### src/rtl/rv32_execute.sv
// RV32 execute stage: ALU, single-cycle RV32M multiply and an iterative radix-2 divider
// that stalls upstream. Results and memory-stage control are registered on the output.
//
// state | meaning
// IDLE  | accept ALU/MUL ops each cycle; a divide op latches operands and starts the engine
// RUN   | one quotient bit per cycle for 32 cycles, upstream held via stall_out
// DONE  | sign fixup applied, result registered with the held control fields
module rv32_execute #(
  parameter bit DIV_ENABLE = 1'b1
) (
  input  logic        clk,
  input  logic        reset_n,
  input  logic        valid_in,
  input  logic        flush_in,
  input  logic [4:0]  op_in,
  input  logic [31:0] src1_in,
  input  logic [31:0] src2_in,
  input  logic [31:0] rs2_value_in,
  input  logic [31:0] branch_pc_in,
  input  logic        read_en_in,
  input  logic        write_en_in,
  input  logic [1:0]  branch_op_in,
  input  logic [4:0]  rd_in,
  input  logic        rd_writeback_in,
  output logic        stall_out,
  output logic [31:0] result_out,
  output logic [31:0] rs2_value_out,
  output logic [31:0] branch_pc_out,
  output logic        read_en_out,
  output logic        write_en_out,
  output logic        rd_writeback_out,
  output logic [1:0]  branch_op_out,
  output logic [4:0]  rd_out
);

  typedef enum logic [1:0] {IDLE, RUN, DONE} state_t;

  state_t      state_q;
  logic [31:0] result_q, rs2_value_q, branch_pc_q;
  logic        read_en_q, write_en_q, rd_writeback_q;
  logic [1:0]  branch_op_q;
  logic [4:0]  rd_q;

  logic [31:0] quo_q, rem_q, dvs_q;
  logic [4:0]  cnt_q;
  logic        neg_quo_q, neg_rem_q;

  logic        is_div;
  logic [63:0] mul_a, mul_b, mul_p;
  logic [31:0] alu_res, div_res, quo_fix, rem_fix, res_d;
  logic [32:0] rem_shift, diff;
  logic        ge;
  logic [31:0] quo_d, rem_d;
  logic        accept_d;

  assign is_div = DIV_ENABLE && (op_in[4:2] == 3'b101);

  // One 64-bit multiplier; operand extension selects signed/unsigned variants.
  always_comb begin
    mul_a = {{32{(op_in[1:0] != 2'b11) & src1_in[31]}}, src1_in};
    mul_b = {{32{(op_in[1:0] == 2'b01) & src2_in[31]}}, src2_in};
    mul_p = mul_a * mul_b;
  end

  always_comb begin
    alu_res = 32'd0;
    case (op_in)
      5'd0:  alu_res = src1_in + src2_in;
      5'd1:  alu_res = src1_in - src2_in;
      5'd2:  alu_res = src1_in << src2_in[4:0];
      5'd3:  alu_res = {31'd0, $signed(src1_in) < $signed(src2_in)};
      5'd4:  alu_res = {31'd0, src1_in < src2_in};
      5'd5:  alu_res = src1_in ^ src2_in;
      5'd6:  alu_res = src1_in >> src2_in[4:0];
      5'd7:  alu_res = $unsigned($signed(src1_in) >>> src2_in[4:0]);
      5'd8:  alu_res = src1_in | src2_in;
      5'd9:  alu_res = src1_in & src2_in;
      5'd16: alu_res = mul_p[31:0];
      5'd17, 5'd18, 5'd19: alu_res = mul_p[63:32];
      default: alu_res = 32'd0;
    endcase
  end

  // Restoring division step: remainder fits 32 bits since it stays below the divisor,
  // and with a zero divisor it only ever holds already-shifted dividend bits.
  always_comb begin
    rem_shift = {rem_q, quo_q[31]};
    diff      = rem_shift - {1'b0, dvs_q};
    ge        = ~diff[32];
    rem_d     = ge ? diff[31:0] : rem_shift[31:0];
    quo_d     = {quo_q[30:0], ge};
  end

  // Divide-by-zero keeps the all-ones quotient regardless of dividend sign.
  always_comb begin
    quo_fix = (neg_quo_q && (dvs_q != 32'd0)) ? (32'd0 - quo_q) : quo_q;
    rem_fix = neg_rem_q ? (32'd0 - rem_q) : rem_q;
    div_res = op_in[1] ? rem_fix : quo_fix;
  end

  always_comb begin
    stall_out = reset_n && !flush_in &&
                (((state_q == IDLE) && valid_in && is_div) || (state_q == RUN));
    accept_d  = !flush_in && valid_in &&
                (((state_q == IDLE) && !is_div) || (state_q == DONE));
    res_d     = (state_q == DONE) ? div_res : alu_res;
  end

  always_ff @(posedge clk or negedge reset_n) begin
    if (!reset_n) begin
      state_q        <= IDLE;
      result_q       <= '0;
      rs2_value_q    <= '0;
      branch_pc_q    <= '0;
      read_en_q      <= 1'b0;
      write_en_q     <= 1'b0;
      rd_writeback_q <= 1'b0;
      branch_op_q    <= '0;
      rd_q           <= '0;
      quo_q          <= '0;
      rem_q          <= '0;
      dvs_q          <= '0;
      cnt_q          <= '0;
      neg_quo_q      <= 1'b0;
      neg_rem_q      <= 1'b0;
    end else begin
      if (accept_d) begin
        result_q       <= res_d;
        rs2_value_q    <= rs2_value_in;
        branch_pc_q    <= branch_pc_in;
        read_en_q      <= read_en_in;
        write_en_q     <= write_en_in;
        rd_writeback_q <= rd_writeback_in;
        branch_op_q    <= branch_op_in;
        rd_q           <= rd_in;
      end else begin
        result_q       <= '0;
        rs2_value_q    <= '0;
        branch_pc_q    <= '0;
        read_en_q      <= 1'b0;
        write_en_q     <= 1'b0;
        rd_writeback_q <= 1'b0;
        branch_op_q    <= '0;
        rd_q           <= '0;
      end

      if (flush_in) begin
        state_q <= IDLE;
      end else begin
        case (state_q)
          IDLE: begin
            if (valid_in && is_div) begin
              quo_q     <= (!op_in[0] && src1_in[31]) ? (32'd0 - src1_in) : src1_in;
              dvs_q     <= (!op_in[0] && src2_in[31]) ? (32'd0 - src2_in) : src2_in;
              neg_quo_q <= !op_in[0] && (src1_in[31] ^ src2_in[31]);
              neg_rem_q <= !op_in[0] && src1_in[31];
              rem_q     <= '0;
              cnt_q     <= '0;
              state_q   <= RUN;
            end
          end
          RUN: begin
            quo_q <= quo_d;
            rem_q <= rem_d;
            cnt_q <= cnt_q + 5'd1;
            if (cnt_q == 5'd31) state_q <= DONE;
          end
          DONE:    state_q <= IDLE;
          default: state_q <= IDLE;
        endcase
      end
    end
  end

  assign result_out       = result_q;
  assign rs2_value_out    = rs2_value_q;
  assign branch_pc_out    = branch_pc_q;
  assign read_en_out      = read_en_q;
  assign write_en_out     = write_en_q;
  assign rd_writeback_out = rd_writeback_q;
  assign branch_op_out    = branch_op_q;
  assign rd_out           = rd_q;

endmodule

### config.mk
export PLATFORM = ihp-sg13g2
export DESIGN_NAME = rv32_execute
export DESIGN_NICKNAME = d
export VERILOG_FILES = /design/src/rtl/rv32_execute.sv
export SDC_FILE = /design/constraint.sdc
export NUM_CORES = 2
export LEC_CHECK = 0
export BUFFER_PORTS_ARGS = -buffer_cell sg13g2_buf_1
export CORE_ASPECT_RATIO = 0.75
export CORE_MARGIN = 35
export CORE_UTILIZATION = 28
export CTS_BUF_LIST = sg13g2_buf_4 sg13g2_buf_8
export DETAILED_ROUTE_END_ITERATION = 8
export PLACE_DENSITY = 0.39
export SKIP_CTS_REPAIR_TIMING = 1
export SLEW_MARGIN = 20
export SYNTH_ARGS = -nofsm -noshare
export SYNTH_HDL_FRONTEND = slang
export SYNTH_SLANG_ARGS = --single-unit
### constraint.sdc
create_clock -name clk -period 16 [get_ports clk]
set_input_delay 1.6 -clock clk [delete_from_list [all_inputs] [get_ports clk]]
set_output_delay 1.6 -clock clk [all_outputs]
set_load 0.01 [all_outputs]
# Word-level counts from Yosys, hierarchy flattened
# Index checks and enable logic that the tools add are counted.
# word_totals
reg_bits	211
in_bits	147
output_inout_bits	107
elab_cells	110
# classes
addsub	8
multipliers	1
order_cmp	2
eq_ne	22
shifts	3
mux	26
bitwise	8
reduce_logical	25
# ops
cell	count
$mux 32	12
$pmux 32 s12	1
$pmux 32 s2	2
$sub 1x32->32 const A	4
$lt 32x32->1	2
$mul 33x33->64	1
$sub 33x32->33	1
$add 32x32->32	1
$and 32x32->32	1
$or 32x32->32	1
$reduce_bool 32->1	1
$shl 32x5->32	1
$shr 32x5->32	1
$sshr 32x5->32	1
$sub 32x32->32	1
$xor 32x32->32	1
$eq 5x5->1 const B	5
$eq 5x3->1 const B	4
$logic_and 1x1->1	12
$eq 5x2->1 const B	2
$eq 5x4->1 const B	2
$mux 5	2
$pmux 5 s2	1
$mux 2	4
21 further kinds	31

# Logic depth before layout (Yosys ltp)
# depth
depth_word	6
mapped_depth	50

# Worst setup path after synthesis
# Ideal clock, no wire load.
# synth_timing
path_type	input -> register
startpoint	in src2_in[26]
endpoint	reg result_q[28] (netlist: result_out[28])
setup_ps	139
arrival_ps	6719
required_time_ps	15861
path_slack_ps	9142
stages	47
n_path_buf	11
path_cell_list	buf_2 > nand2_1 > o21ai_1 > buf_1 > xnor2_1 > xnor2_1 > buf_1 > and2_1 > buf_2 > a221oi_1 > buf_1 > and4_1 > nor4_1 > xor2_1 > xnor2_1 > buf_2 > and2_1 > a221oi_1 > [11 not listed] > o21ai_1 > and2_1 > o21ai_1 > a21oi_1 > o21ai_1 > a21oi_1 > o21ai_1 > a21oi_1 > o21ai_1 > a21o_1 > a21oi_2 > a221oi_1 > nor4_1 > a21o_1 > buf_2 > and3_1 > o21ai_1 > a221oi_1
# synth_via
elab_chain_cells	4
# synth_rtl
element	line_no	text
start, declared	17	input logic [31:0] src2_in,
$mul 33x33->64 (tied with other cells)	62	mul_p = mul_a * mul_b;
$pmux 32 s12 *	67	case (op_in)
$mux 32 *	106	res_d = (state_q == DONE) ? div_res : alu_res;
$mux 32 *	127	if (accept_d) begin
end signal, assigned	128	result_q <= res_d;
end, declared	39	logic [31:0] result_q, rs2_value_q, branch_pc_q;
# Every way passes the cells marked *; elsewhere a longest branch is shown, timed or not.
# A chain may end at the register's enable or synchronous reset.

# Final worst setup path
# layout_timing
startpoint	in src2_in[6]
endpoint	reg result_q[29] (netlist: result_out[29])
# The elaborated chain is that of the path after synthesis.

==> reports/metrics.cfg <==
[yosys]
ys_warn_count = 1
netlist_top_cells_count = nand2_1, xnor2_1, o21ai_1
synth.distinct_cells = 36
synth_top_area_cell = xnor2_1
syn_inst = 12630
ys_seq_elements = 211
synth.most_common_cell = nand2_1
syn_nets = 12770
synth_top_flop_cell = dfrbpq_1
synth_top_area_frac = 0.1963
synth_seq_area_share = 0.07617
netlist_area_um2 = 135700
synth_area_per_cell_um2 = 10.75
ys_top_cells_by_area = xnor2_1, nand2_1, o21ai_1, dfrbpq_1, xor2_1

[clock_tree]
cts_sinks = 211
clk_pin_slew_ns = 0.04
cts_tree = done
cts_buffers = 32
cts_buffer_depth = 3
cts_max_level = 2
clk_latency_ns = 0.31
root_buffer = buf_8

[setup_path]
slowest_delay_ns = 0.48
cp_top_family = compound AO/OA/AOI/OAI gates
crit_cells = 43
critPathMaxFanout = 8
rr_startpoint = quo_q[31]$_DFFE_PN0P_
worst-path-buf-inv = 7
cp.required_ns = 16.15
r2r_cells = 39
start_kind = primary input
crit_end = result_out[29]$_DFF_PN0_
reg2reg_setup_slack_ns = 9.82
crit_path_end_kind = flip-flop
cp.arrival_ns = 10.67
r2r_end = rem_q[1]$_DFFE_PN0P_
slowest_stage = o21ai_1
worstSetupPathType = in2reg
worstSetupStartpoint = src2_in[6]

[floorplan]
fp.dieH_um = 672.9
core_area_um2 = 479900
pin_count = 254
start_util = 0.2828
tap_cells = 0
die-area_um2 = 588100
row_count = 158
die_w_um = 873.9

[global_routing]
grt_pass1_vias = 79680
grt_pass1_wl_um = 668400
grt_usage = 0.1010
grt_start_max_net_pins = 9
antenna_found_initial = 25
grt_overflow = 0

[cells_and_area]
postLayoutCoreUtil = 0.2712
nets = 12380
area_growth_syn_to_layout_pct = -4.116
n_fill_cell = 34300
final_cell_area_um2 = 130100
drive_gt1_frac = 0.003677

[route]
drc = 0
wl_per_cell_um = 39.57
viasPerCell = 6.732
wl_metal3_um = 253800
wl_metal2_um = 205800
drtIter0Drc = 5222
vias = 82420
wirelength_um = 484400
metal4_length_um = 19890
first_pass_iters = 5
antenna_left = 0

[timing]
fin_crit_sh = 0.6574
fin_tns_setup_ns = 0
rsz0062_at_grt = no
drv_slew = 0
fanout_violations = 0
hold_viol = 0
fin_skew_ns = 0.02048
tightestPinTransition_ns = 1.189
slew_headroom = 0.5257
setup_ws_ns = 5.481
min_period_ns = 10.52
setup_viol = 0
max_freq_mhz = 95.07

[hold_path]
hold_class = reg2reg

[place]
dpl.hpwl_um = 423700
port_buffers = 253
gp_congestion = 0.5512
placed_area_um2 = 129300
pre_cts_slack_ns = 5.412

[flow_run]
timing.max_cap.violations = 0

[outcome]
status = finished clean

[cell families (layout without fill, tap and decap cells)]
kind of cell | after synthesis | in the layout | share of synthesized area
XOR/XNOR | 2459 | 2459 | 0.2630
other | 0 | 3 | 0
flip-flops | 211 | 211 | 0.07617
AND/OR/NAND/NOR | 4981 | 4981 | 0.3042
buffers and inverters | 1911 | 1523 | 0.1229
multiplexers | 148 | 148 | 0.01979
AO/OA/AOI/OAI | 2917 | 2917 | 0.2139
[per-layer routing]
| layer | part of all wire | track usage | up-vias |
|---|---|---|---|
| Metal5 | 0.010 | 0.003088 | - |
| Metal3 | 0.52 | 0.1963 | 2681 |
| Metal4 | 0.041 | 0.003235 | 168 |
| Metal1 | - | - | 40690 |
| Metal2 | 0.42 | 0.2008 | 38880 |
[worst min-delay path, stage by stage (launching register included)]
cell      delay (ns)
dfrbpq_1        0.18
nand2_1         0.03
o21ai_1         0.04
[state kept, by name (all words and copies together) (netlist names)]
signal / flops
state_q: 2
neg_quo_q: 1
branch_op_out: 2
write_en_out: 1
result_out: 32
quo_q: 32
rem_q: 32
cnt_q: 5
branch_pc_out: 32
read_en_out: 1
rs2_value_out: 32
rd_writeback_out: 1
neg_rem_q: 1
rd_out: 5
dvs_q: 32
[final cells by class]
cell class | count | area (um^2) | area share
antenna | 3 | 16.33 | 0.0001255
clock buffer | 33 | 778.4 | 0.005982
clock inverter | 4 | 23.59 | 0.0001813
inverter | 281 | 1530 | 0.01175
multi-input combinational | 10510 | 108700 | 0.8353
sequential | 211 | 10340 | 0.07943
timing repair buffer | 1205 | 8747 | 0.06722
[metrics by stage]
stage / cells / hold slack (ns)
after floorplan: 12630 / 0.2719
after global placement: 12200 / 0.2724
after detailed placement: 12200 / 0.2768
after CTS: 12240 / 0.2872
after global routing: 12240 / 0.3175
final: 12240 / 0.2810
[how the worst min path moves through the flow]
stage,slack (ns),from,end,cells past startpoint
2_1_floorplan,0.27,dvs_q[5]$_DFFE_PN0P_,dvs_q[5]$_DFFE_PN0P_,2
3_3_place_gp,0.27,rem_q[15]$_DFFE_PN0P_,rem_q[15]$_DFFE_PN0P_,2
3_5_place_dp,0.28,rem_q[15]$_DFFE_PN0P_,rem_q[15]$_DFFE_PN0P_,2
5_1_grt,0.32,rem_q[15]$_DFFE_PN0P_,rem_q[15]$_DFFE_PN0P_,2
4_1_cts,0.29,rem_q[15]$_DFFE_PN0P_,rem_q[15]$_DFFE_PN0P_,2
6_report,0.28,rem_q[15]$_DFFE_PN0P_,rem_q[15]$_DFFE_PN0P_,2
[cells in the final DEF (no fill, tap or decap), drive strengths merged]
| master | n |
|---|---|
| nor2b | 139 |
| nand4 | 271 |
| and3 | 79 |
| xnor2 | 1835 |
| or2 | 245 |
| dfrbpq | 211 |
| nand2 | 2029 |
| inv | 285 |
| nor4 | 59 |
| or3 | 70 |
| a22oi | 305 |
| a21oi | 795 |
| nand2b | 244 |
| and2 | 351 |
| buf | 1238 |
| mux2 | 148 |
| a221oi | 172 |
| nand3b | 36 |
| xor2 | 624 |
| a21o | 296 |
| nor2 | 980 |
| and4 | 27 |
| o21ai | 1349 |
| or4 | 16 |
| nor3 | 220 |
| nand3 | 215 |
| antennanp | 3 |
Power is left out: the tool's default activity adds up to more than one toggle a clock period on the data nets, which glitch-free logic cannot reach.
